<file path="src/rtl/tone_mix_pwm.sv">
// Mixes NCH synchronised tone bits, each weighted by a 4-bit volume, into a per-frame PWM level.
// Define TONE_MIX_NOISE_EN to add an LFSR noise channel with its own volume (nvol, written via NSEL).
module tone_mix_pwm #(
  parameter int NCH      = 3,
  parameter int PWM_BITS = 6
) (
  input  logic                CLK,
  input  logic                RST_C,
  input  logic [3:0]          DIN,
  input  logic [NCH-1:0]      VSEL,
  input  logic                NSEL,
  input  logic                MUTE,
  input  logic [NCH-1:0]      TONE_IN,
  output logic                PWM_OUT,
  output logic [PWM_BITS-1:0] LEVEL,
  output logic                FRAME
);

  localparam int SUM_W = (PWM_BITS > 7) ? PWM_BITS : 7;
  localparam logic [PWM_BITS-1:0] CNT_MAX = '1;
  localparam logic [SUM_W-1:0]    SAT_MAX = SUM_W'(CNT_MAX);

  if (NCH < 1 || NCH > 4) begin : g_bad_nch
    $fatal(1, "tone_mix_pwm: NCH must be in 1..4");
  end

  logic [NCH-1:0]      ts_meta_q, ts_q;
  logic [3:0]          vol_q [NCH];
  logic [3:0]          vol_d [NCH];
  logic [PWM_BITS-1:0] cnt_q, cnt_d;
  logic [PWM_BITS-1:0] level_q, level_d;
  logic                pwm_q, pwm_d;
  logic                frame_q, frame_d;
  logic [3:0]          noise_term;
  logic [SUM_W-1:0]    sum;
  logic [PWM_BITS-1:0] sat_lvl;

  always_ff @(posedge CLK) begin
    if (!RST_C) begin
      ts_meta_q <= '0;
      ts_q      <= '0;
    end else begin
      ts_meta_q <= TONE_IN;
      ts_q      <= ts_meta_q;
    end
  end

  always_comb begin
    for (int i = 0; i < NCH; i++) begin
      vol_d[i] = VSEL[i] ? DIN : vol_q[i];
    end
  end

  always_ff @(posedge CLK) begin
    for (int i = 0; i < NCH; i++) begin
      if (!RST_C) vol_q[i] <= '0;
      else        vol_q[i] <= vol_d[i];
    end
  end

`ifdef TONE_MIX_NOISE_EN
  logic [14:0] lfsr_q, lfsr_d;
  logic [3:0]  nvol_q, nvol_d;
  logic        ts_last_q;

  // Right-shifting form of x^15+x^14+1: output bit 0, feedback into bit 14.
  always_comb begin
    lfsr_d = lfsr_q;
    if (ts_q[NCH-1] && !ts_last_q) begin
      lfsr_d = {lfsr_q[1] ^ lfsr_q[0], lfsr_q[14:1]};
    end
    nvol_d = NSEL ? DIN : nvol_q;
  end

  always_ff @(posedge CLK) begin
    if (!RST_C) begin
      lfsr_q    <= 15'h4000;
      nvol_q    <= '0;
      ts_last_q <= 1'b0;
    end else begin
      lfsr_q    <= lfsr_d;
      nvol_q    <= nvol_d;
      ts_last_q <= ts_q[NCH-1];
    end
  end

  assign noise_term = lfsr_q[0] ? nvol_q : 4'd0;
`else
  logic unused_nsel;
  assign unused_nsel = NSEL;
  assign noise_term  = 4'd0;
`endif

  always_comb begin
    sum = SUM_W'(noise_term);
    for (int i = 0; i < NCH; i++) begin
      if (ts_q[i]) sum = sum + SUM_W'(vol_q[i]);
    end
    sat_lvl = (sum > SAT_MAX) ? CNT_MAX : sum[PWM_BITS-1:0];
  end

  // Level is only sampled at the frame boundary so a frame never glitches.
  always_comb begin
    cnt_d   = cnt_q + PWM_BITS'(1);
    frame_d = 1'b0;
    level_d = level_q;
    if (cnt_q == CNT_MAX) begin
      cnt_d   = '0;
      frame_d = 1'b1;
      level_d = MUTE ? '0 : sat_lvl;
    end
    pwm_d = (cnt_q < level_q);
  end

  always_ff @(posedge CLK) begin
    if (!RST_C) begin
      cnt_q   <= '0;
      level_q <= '0;
      pwm_q   <= 1'b0;
      frame_q <= 1'b0;
    end else begin
      cnt_q   <= cnt_d;
      level_q <= level_d;
      pwm_q   <= pwm_d;
      frame_q <= frame_d;
    end
  end

  assign PWM_OUT = pwm_q;
  assign LEVEL   = level_q;
  assign FRAME   = frame_q;

endmodule

</file>
<file path="config.mk">
export PLATFORM = ihp-sg13g2
export DESIGN_NAME = tone_mix_pwm
export DESIGN_NICKNAME = d
export VERILOG_FILES = /design/src/rtl/tone_mix_pwm.sv
export SDC_FILE = /design/constraint.sdc
export NUM_CORES = 1
export LEC_CHECK = 0
export BUFFER_PORTS_ARGS = -buffer_cell sg13g2_buf_4
export CORE_UTILIZATION = 58
export CTS_CLUSTER_DIAMETER = 100
export DETAILED_ROUTE_END_ITERATION = 8
export GPL_TIMING_DRIVEN = 0
export PLACE_DENSITY = 0.83
export RECOVER_POWER = 100
export SLEW_MARGIN = 0
export SYNTH_ARGS = -nofsm -noshare
export SYNTH_HDL_FRONTEND = slang
export SYNTH_SLANG_ARGS = --single-unit
</file>
<file path="constraint.sdc">
create_clock -name CLK -period 1.8 [get_ports CLK]
set_input_delay 0.18 -clock CLK [delete_from_list [all_inputs] [get_ports CLK]]
set_output_delay 0.18 -clock CLK [all_outputs]
set_load 0.02 [all_outputs]
</file>
==> results.toml, run 1 <==
[sta]
setup_violations = 0
final.min_clock_period_ns = 1.671
drv_fanout = 0
tightestPinTransition_ns = 0.2068
rsz0062_at_grt = "false"
maxSlewHeadroom = 0.9175
final_max_slew_viol_count = 0
fmax_mhz = 598.3
period_share = 0.9286
skew_ns = 0.008732
hold_viol = 0
fin_tns_setup_ns = 0

[grt]
gr-total-overflow = 0
grt_max_degree = 9
grt_use_total = 0.07265
grt_pass1_wl_mm = 10.05
antenna_found_initial = 0
grt_pass1_vias = 1676

[worst_setup_path]
criticalPathCategory = "reg2reg"
end_kind = "register"
path_max_fanout = 8
cp.arrival_ns = 1.75
cp.required_ns = 1.88
start_kind = "register"

[floorplanning]
start_util = 0.6243
coreArea_um2 = 5447
dieArea_um2 = 12450
num_tap_cells = 0
die_h_um = 111.6
rows = 19
die_width_um = 111.6
boundaryPins = 22

[pwr]
finalPower_mw = 1.450
p_leak_nw = 101.7
power.internal_mw = 1.221
sw_frac_of_total = 0.1580
seqPwrFrac = 0.695
p_sw_mw = 0.2291
power_density_nw_per_um2 = 358.5
vdd_drop_max_mv = 4.089
pwr-share-clk = 0.236
p_comb_frac = 0.068

[routing]
drt-vias-per-instance = 5.515
routedWlPerCell_um = 20.06
detail-route-antenna-nets = 0
drt-total-wl_mm = 5.838
drtPass1Iterations = 4
remaining_drc_errors = 0
via_count = 1605
first_iter_violations = 99

[outcome]
status = "finished, final reports clean"

[finish]
drive_above_1_share = 0.09622
nets = 307
fin_cells = 291
syn_to_final_growth_pct = 18.94
final_core_util = 0.7425
fillers = 283
antenna_cells = 0

[min_path]
hold_path_class = "in2reg"

[clock_network]
clk-insertion-delay-late_ns = 0.22
clkTransAtPathRegs_ns = 0.04
root_buffer = "buf_4"
cts_buffers = 9
post_cts_resized = 0
ctsHtreeMaxLevel = 3
clockBufferDepth = 2
clkSinkCount = 32
cts_tree = "built"

[synth]
synth_cells = 222
synth_flop_cell = "dfrbpq_1"
syn-cell-area_um2 = 3400
netlist.area_leader.share = 0.4611
yosys-top-cells-area = "dfrbpq_1 46%, nand2_1 7.0%, a21oi_1 5.3%"
syn_avg_cell_area_um2 = 15.32
ys_ff_latch = 32
yosys.area.top_type = "dfrbpq_1"
yosys_warnings = 1
ys_seq_area_frac = 0.4611
ys_types = 32

[placed_design]
gp_congestion = 0.4792
dp.cells = 279
dp_hpwl_mm = 4.562
port_buffers = 20

[run]
maxCapViolCount = 0
power by group through the flow:
stage | Clock [mW] | Combinational, mW | Sequential [mW]
6_report | 0.343 | 0.0990 | 1.01
2_1_floorplan | 0 | 0.0641 | 1.01
5_1_grt | 0.381 | 0.112 | 1.01
3_3_place_gp | 0 | 0.0925 | 1.02
3_5_place_dp | 0 | 0.0975 | 1.02
4_1_cts | 0.353 | 0.0979 | 1.01
kinds of logic (layout without fill, tap and decap cells):
kind of cell | Yosys count | after routing | synth area share
flip-flops | 32 | 32 | 0.4611
AND/OR/NAND/NOR | 110 | 110 | 0.2871
buffers and inverters | 16 | 54 | 0.04429
other | 1 | 32 | 0.002135
AO/OA/AOI/OAI | 52 | 52 | 0.1515
multiplexers | 1 | 1 | 0.01121
XOR/XNOR | 10 | 10 | 0.04269
worst paths after layout:
kind | startpoint | endpoint | slack, ns | cells after the start
setup / recovery | vol_q[0][1] | LEVEL[4] | 0.13 | 12
hold / removal | TONE_IN[2] | ts_meta_q[2] | 0.12 | 2
setup reg to reg | vol_q[0][1] | LEVEL[4] | 0.13 | 12
hold reg to reg | ts_meta_q[1] | ts_q[1] | 0.26 | 1
cell usage after synthesis (2+ instances only):
library cell,number
a221oi_1,2
nand4_1,2
nand3b_1,4
nor2b_1,6
buf_4,2
a21oi_1,20
nand3_1,4
nor3_1,2
dfrbpq_1,32
xor2_1,3
nor2_2,2
and2_1,15
or2_1,5
a21o_1,3
nand2b_1,17
xnor2_1,7
nor2_1,11
or3_1,5
a22oi_1,9
o21ai_1,17
inv_1,11
nand2_1,33
critical path, cell delays in order (launching register included):
cell      delay, ns
dfrbpq_1       0.21
buf_16         0.09
buf_1          0.16
a22oi_1        0.09
buf_2          0.12
nor4_1         0.19
a221oi_1       0.08
o21ai_1        0.12
nor3_1         0.07
o21ai_1        0.09
buf_2          0.12
a21o_1         0.11
nand4_1        0.10
metal layers:
metal / global-route usage / wire length (um) / vias to the layer above
Metal1: - / - / 885
Metal2: 0.1942 / 3269 / 683
Metal3: 0.1068 / 2432 / 37
Metal4: 0.0007737 / 136 / 0
Metal5: 0 / 0 / -
timing repair:
action                     in CTS  in global routing
hold buffers                    0                  0
setup endpoints to repair       0                  3
setup buffers                   0                  3
through the flow:
step	hold WS, ns	instance area, um2	worst slack [ns]
6_report	0.1206	4044	0.1285
5_1_grt	0.09636	4044	0.003910
3_5_place_dp	0.2556	3959	0.04470
2_1_floorplan	0.2486	3625	0.4587
3_3_place_gp	0.2509	3915	0.2972
4_1_cts	0.1126	4090	0.03643
state kept, by name (all words and copies together), names as in the netlist:
signal and cells:
vol_q 12, ts_q 3, cnt_q 6, FRAME 1
ts_meta_q 3, LEVEL 6, PWM_OUT 1
layout make-up:
class	count	area, um2	share of cell area
plain buffers	5	88.91	0.02198
clock buffers	9	130.6	0.03230
inverters	11	59.88	0.01480
multi-input cells	173	1671	0.4132
flip-flops and latches	32	1568	0.3876
tie cells	32	232.2	0.05742
repair buffers	29	293.9	0.07268
placed cells by master, fill, tap and decap left out:
cell       n
a21o_1     3
a21oi_1   20
a21oi_2    1
a221oi_1   2
a22oi_1    9
and2_1    15
and3_1     1
and4_1     1
buf_1     18
buf_16     1
buf_2      2
buf_4     22
dfrbpq_1  32
inv_1     11
mux4_1     1
nand2_1   33
nand2b_1  17
nand3_1    4
nand3b_1   4
nand4_1    2
nor2_1    12
nor2_2     1
nor2b_1    6
nor3_1     2
nor3_2     1
nor4_1     1
o21ai_1   17
or2_1      5
or3_1      5
tiehi     32
xnor2_1    7
xor2_1     3
(Power assumes the default switching activity.)
==> inputs of run 2 (changes only) <==
--- a/config.mk
+++ b/config.mk
@@ -12,6 +12,7 @@
 export GPL_TIMING_DRIVEN = 0
 export PLACE_DENSITY = 0.83
 export RECOVER_POWER = 100
+export SETUP_SLACK_MARGIN = 0.4
 export SLEW_MARGIN = 0
 export SYNTH_ARGS = -nofsm -noshare
 export SYNTH_HDL_FRONTEND = slang
==> run 2 against run 1 <==
Effect of this change: global-route usage increased by 0.36 points; register-to-register slack better by 0.098 ns; cell count up 3.8%; total power up 0.53%; critical path type unchanged.
==> results.toml, run 2 (same netlist as run 1, synthesis figures left out) <==
[worst_setup_path]
start_kind = "register"
r2r_cells = 14
path_max_fanout = 6
end_kind = "register"
cp.arrival_ns = 1.66
criticalPathCategory = "reg2reg"
cp.required_ns = 1.89

[outcome]
status = "finished, final reports clean"

[finish]
fillers = 259
multi_input_area_um2 = 1695
largest_reg_flops = 12
seq_area_um2 = 1569
drive_above_1_share = 0.1192
largest_register = "vol_q"
antenna_cells = 0
final_core_util = 0.7695
nets = 318
fin_cells = 302
syn_to_final_growth_pct = 23.27
layout_common_cells = "32 x tiehi, 32 x nand2_1, 31 x dfrbpq_1"

[clock_network]
cts_buffers = 9
cts_hold_buffers = 0
clk-insertion-delay-late_ns = 0.22
clkTransAtPathRegs_ns = 0.04
clockBufferDepth = 2
cts_tree = "built"
root_buffer = "buf_4"
clkSinkCount = 32
ctsHtreeMaxLevel = 3

[grt]
grt_util_metal4 = 0.0007737
metal2_usage = 0.2031
grt_pass1_wl_mm = 10.61
grt_use_total = 0.07624
grt_pass1_vias = 1760
grt_max_degree = 9
grt_busiest_layer = "Metal2"
grtUsagemetal3 = 0.1126
antenna_found_initial = 0
gr-total-overflow = 0

[routing]
drt-vias-per-instance = 5.586
remaining_drc_errors = 0
drtPass1Iterations = 4
first_iter_violations = 134
detail-route-antenna-nets = 0
drt-total-wl_mm = 6.123
via_count = 1687
routedWlPerCell_um = 20.27

[sta]
period_share = 0.8743
final.min_clock_period_ns = 1.574
setup_violations = 0
maxSlewHeadroom = 0.9250
final_max_slew_viol_count = 0
hold_viol = 0
tightestPinTransition_ns = 0.1880
drv_fanout = 0
fmax_mhz = 635.4
rsz0062_at_grt = "true"
fin_ws_ns = 0.2262
skew_ns = 0.006334
fin_tns_setup_ns = 0

[placed_design]
gp_congestion = 0.4792
port_buffers = 20
dp.cells = 279
dpl_worst_slack_ns = 0.04470
dp_hpwl_mm = 4.562

[pwr]
p_leak_nw = 98.56
finalPower_mw = 1.458
power_density_nw_per_um2 = 347.8
vdd_drop_max_mv = 4.030

[min_path]
hold_path_class = "in2reg"
min_delay_path_depth = 2

[floorplanning]
dieArea_um2 = 12450
start_util = 0.6243
die_width_um = 111.6
boundaryPins = 22
rows = 19
coreArea_um2 = 5447
die_h_um = 111.6
num_tap_cells = 0

[run]
maxCapViolCount = 0
-- run 2: changes by cell type in the layout (fill, tap and decap cells not counted) --
| cell | before | now |
|---|---|---|
| dfrbpq_2 | 0 | 1 |
| buf_1 | 18 | 26 |
| nand2_1 | 33 | 32 |
| a21oi_2 | 1 | 2 |
| nand2_2 | 0 | 1 |
| nor4_1 | 1 | 0 |
| buf_2 | 2 | 4 |
| nor4_2 | 0 | 1 |
| nor2_1 | 12 | 11 |
| dfrbpq_1 | 32 | 31 |
| buf_16 | 1 | 2 |
| a21oi_1 | 20 | 19 |
| nor2_2 | 1 | 2 |
-- run 2: final timing paths --
kind	start	to	slack, ns
min	TONE_IN[2]	ts_meta_q[2]	0.12
min reg2reg	ts_meta_q[1]	ts_q[1]	0.27
max reg2reg	vol_q[0][1]	LEVEL[2]	0.23
max	vol_q[0][1]	LEVEL[2]	0.23
-- run 2: critical path: stages, from the launching register on --
cell	delay, ns
dfrbpq_1	0.22
buf_16	0.09
buf_16	0.06
a22oi_1	0.05
buf_1	0.15
or2_1	0.13
a221oi_1	0.13
o21ai_1	0.11
buf_1	0.09
buf_1	0.06
buf_1	0.06
buf_1	0.06
buf_2	0.07
xnor2_1	0.09
o21ai_1	0.09
-- run 2: power breakdown --
part | internal (mW) | switching [mW]
Clock | 0.182 | 0.158
Combinational | 0.0554 | 0.0528
Sequential | 0.990 | 0.0189
Total | 1.23 | 0.230
-- run 2: per-stage QoR --
stage,hold slack (ns),cell area [um2]
after detailed placement,0.2556,3959
after global placement,0.2509,3915
after global routing,0.09636,4191
final,0.1198,4191
after floorplan,0.2486,3625
after CTS,0.1126,4253
-- run 2: final cells by class --
type,count,share of cell area
Clock buffer,9,0.03117
Sequential cell,32,0.3745
Multi-Input combinational cell,173,0.4043
Timing Repair Buffer,40,0.09913
Inverter,11,0.01429
Buffer,5,0.02121
Tie cell,32,0.05541
-- run 2: repair_timing --
action,CTS,global route
resized for setup,13,1
endpoints found under the setup margin,4,4
setup buffers,12,2
pin swaps,12,2
gates cloned,0,0
-- run 2: layer usage --
layer	routed length, um	vias up
Metal4	382	2
Metal2	3133	719
Metal1	-	908
Metal3	2584	58
Metal5	22	-
==> inputs of run 3 (changes only) <==
--- a/config.mk
+++ b/config.mk
@@ -6,11 +6,11 @@
 export NUM_CORES = 1
 export LEC_CHECK = 0
 export BUFFER_PORTS_ARGS = -buffer_cell sg13g2_buf_4
-export CORE_UTILIZATION = 58
+export CORE_UTILIZATION = 45
 export CTS_CLUSTER_DIAMETER = 100
 export DETAILED_ROUTE_END_ITERATION = 8
 export GPL_TIMING_DRIVEN = 0
-export PLACE_DENSITY = 0.83
+export PLACE_DENSITY = 0.67
 export RECOVER_POWER = 100
 export SETUP_SLACK_MARGIN = 0.4
 export SLEW_MARGIN = 0
==> run 3 against run 2 <==
Effect of this change: global-route usage decreased by 1.4 points; clock power increased by 1%; critical path depth decreased by 5; design area decreased by 0.39%; non-clock buffer count unchanged; via count decreased by 3.8%; highest routed layer is now Metal4; sequential share of layout area increased by 0.10 points; clock skew decreased by 0.00075 ns.
==> results.toml, run 3 (same netlist as run 1, synthesis figures left out) <==
[sta]
fmax_mhz = 629.6
maxSlewHeadroom = 0.9115
tightestPinTransition_ns = 0.2219
final_max_slew_viol_count = 0
period_share = 0.8824
hold_viol = 0
final.min_clock_period_ns = 1.588
skew_ns = 0.005582
drv_fanout = 0
rsz0062_at_grt = "true"
setup_violations = 0
fin_tns_setup_ns = 0

[floorplanning]
num_tap_cells = 0
start_util = 0.4732
coreArea_um2 = 7185
die_width_um = 121.9
dieArea_um2 = 14870
rows = 22
die_h_um = 121.9
boundaryPins = 22

[finish]
syn_to_final_growth_pct = 22.79
fillers = 402
multi_input_area_um2 = 1686
layout_common_cells = "32 x dfrbpq_1, 32 x tiehi, 32 x nand2_1"
largest_reg_flops = 12
nets = 318
seq_area_um2 = 1568
drive_above_1_share = 0.09934
largest_register = "vol_q"
antenna_cells = 0
final_core_util = 0.5811

[clock_network]
clkTransAtPathRegs_ns = 0.04
root_buffer = "buf_4"
clk-insertion-delay-late_ns = 0.22
cts_hold_buffers = 0
ctsHtreeMaxLevel = 3
clkSinkCount = 32
clockBufferDepth = 2
cts_tree = "built"
cts_buffers = 9

[worst_setup_path]
path_cells = "and4_1 > nand3_1 > or2_1 > nor2_1 > buf_1 > inv_1 > nor2_1 > nand4_1 > nand4_1"
max_stage_delay_ns = 0.23
end_kind = "register"
criticalPathCategory = "reg2reg"
cp.arrival_ns = 1.69
crit_family = "simple AND/OR/NAND/NOR gates"
start_kind = "register"
path_max_fanout = 8
r2r_slack_ns = 0.21
cp_num_buf_inv = 2
cp_slowest_cell = "dfrbpq_1"
cp.required_ns = 1.90

[pwr]
seqPwrFrac = 0.690
p_leak_nw = 207.7
p_comb_frac = 0.073
sw_frac_of_total = 0.1591
p_sw_mw = 0.2321
power_density_nw_per_um2 = 349.5
finalPower_mw = 1.459
pwr-share-clk = 0.236
power.internal_mw = 1.227
vdd_drop_max_mv = 2.834

[routing]
routedWlPerCell_um = 19.31
via_count = 1623
drt-total-wl_mm = 5.833
drt-vias-per-instance = 5.374
drtPass1Iterations = 4
detail-route-antenna-nets = 0
remaining_drc_errors = 0
first_iter_violations = 65

[grt]
grt_pass1_vias = 1703
grt_use_total = 0.06223
grt_max_degree = 9
grt_pass1_wl_mm = 9.979
gr-total-overflow = 0
antenna_found_initial = 0

[min_path]
hold_path_class = "in2reg"

[placed_design]
port_buffers = 20
gp_congestion = 0.4628
dp_hpwl_mm = 4.333

[outcome]
status = "finished, final reports clean"

[run]
maxCapViolCount = 0
run 3: changes by cell type in the layout (fill, tap and decap cells not counted):
cell      change
a21oi_2       -1
buf_2         -3
nor2_1        +1
a21oi_1       +1
dfrbpq_1      +1
nor2_2        -1
buf_1         +3
dfrbpq_2      -1
run 3: metrics by stage:
stage / hold slack, ns / std cells / area, um2 / setup slack [ns]
after global routing: 0.08915 / 302 / 4175 / 0.07869
after global placement: 0.2504 / 273 / 3915 / 0.2728
after CTS: 0.1003 / 302 / 4251 / 0.3112
after floorplan: 0.2486 / 253 / 3625 / 0.4587
final: 0.1120 / 302 / 4175 / 0.2116
after detailed placement: 0.2537 / 279 / 3959 / 0.05903
run 3: final cells by class:
class	count	share of cell area
Multi-Input combinational cell	173	0.4037
Sequential cell	32	0.3755
Timing Repair Buffer	40	0.09822
Tie cell	32	0.05563
Clock buffer	9	0.03129
Buffer	5	0.02130
Inverter	11	0.01434
run 3: what timing repair did:
action / in CTS / in global routing
endpoints found under the hold margin: 0 / 0
endpoints found under the setup margin: 4 / 4
setup buffers: 14 / 0
resized for setup: 9 / 0
gates cloned: 0 / 0
pin swaps: 9 / 0
run 3: power groups by stage:
| stage | sequential (mW) | clock [mW] | combinational [mW] |
|---|---|---|---|
| final | 1.01 | 0.345 | 0.107 |
| after global routing | 1.01 | 0.386 | 0.120 |
| after CTS | 1.01 | 0.357 | 0.106 |
| after detailed placement | 1.02 | 0 | 0.0971 |
| after global placement | 1.02 | 0 | 0.0932 |
| after floorplan | 1.01 | 0 | 0.0641 |
run 3: layer usage:
metal | vias to the layer above | global-route usage | wire length [um]
Metal5 | - | 0 | 0
Metal4 | 0 | 0 | 166
Metal2 | 684 | 0.1611 | 3169
Metal3 | 30 | 0.09558 | 2498
Metal1 | 909 | - | -
run 3: path summary, 6_finish.rpt:
| path | from | endpoint | depth (start not counted) |
|---|---|---|---|
| worst max register to register | cnt_q[1] | LEVEL[4] | 9 |
| worst min register to register | ts_meta_q[1] | ts_q[1] | 1 |
| worst min-delay path | TONE_IN[0] | ts_meta_q[0] | 2 |
| worst max-delay path | cnt_q[1] | LEVEL[4] | 9 |
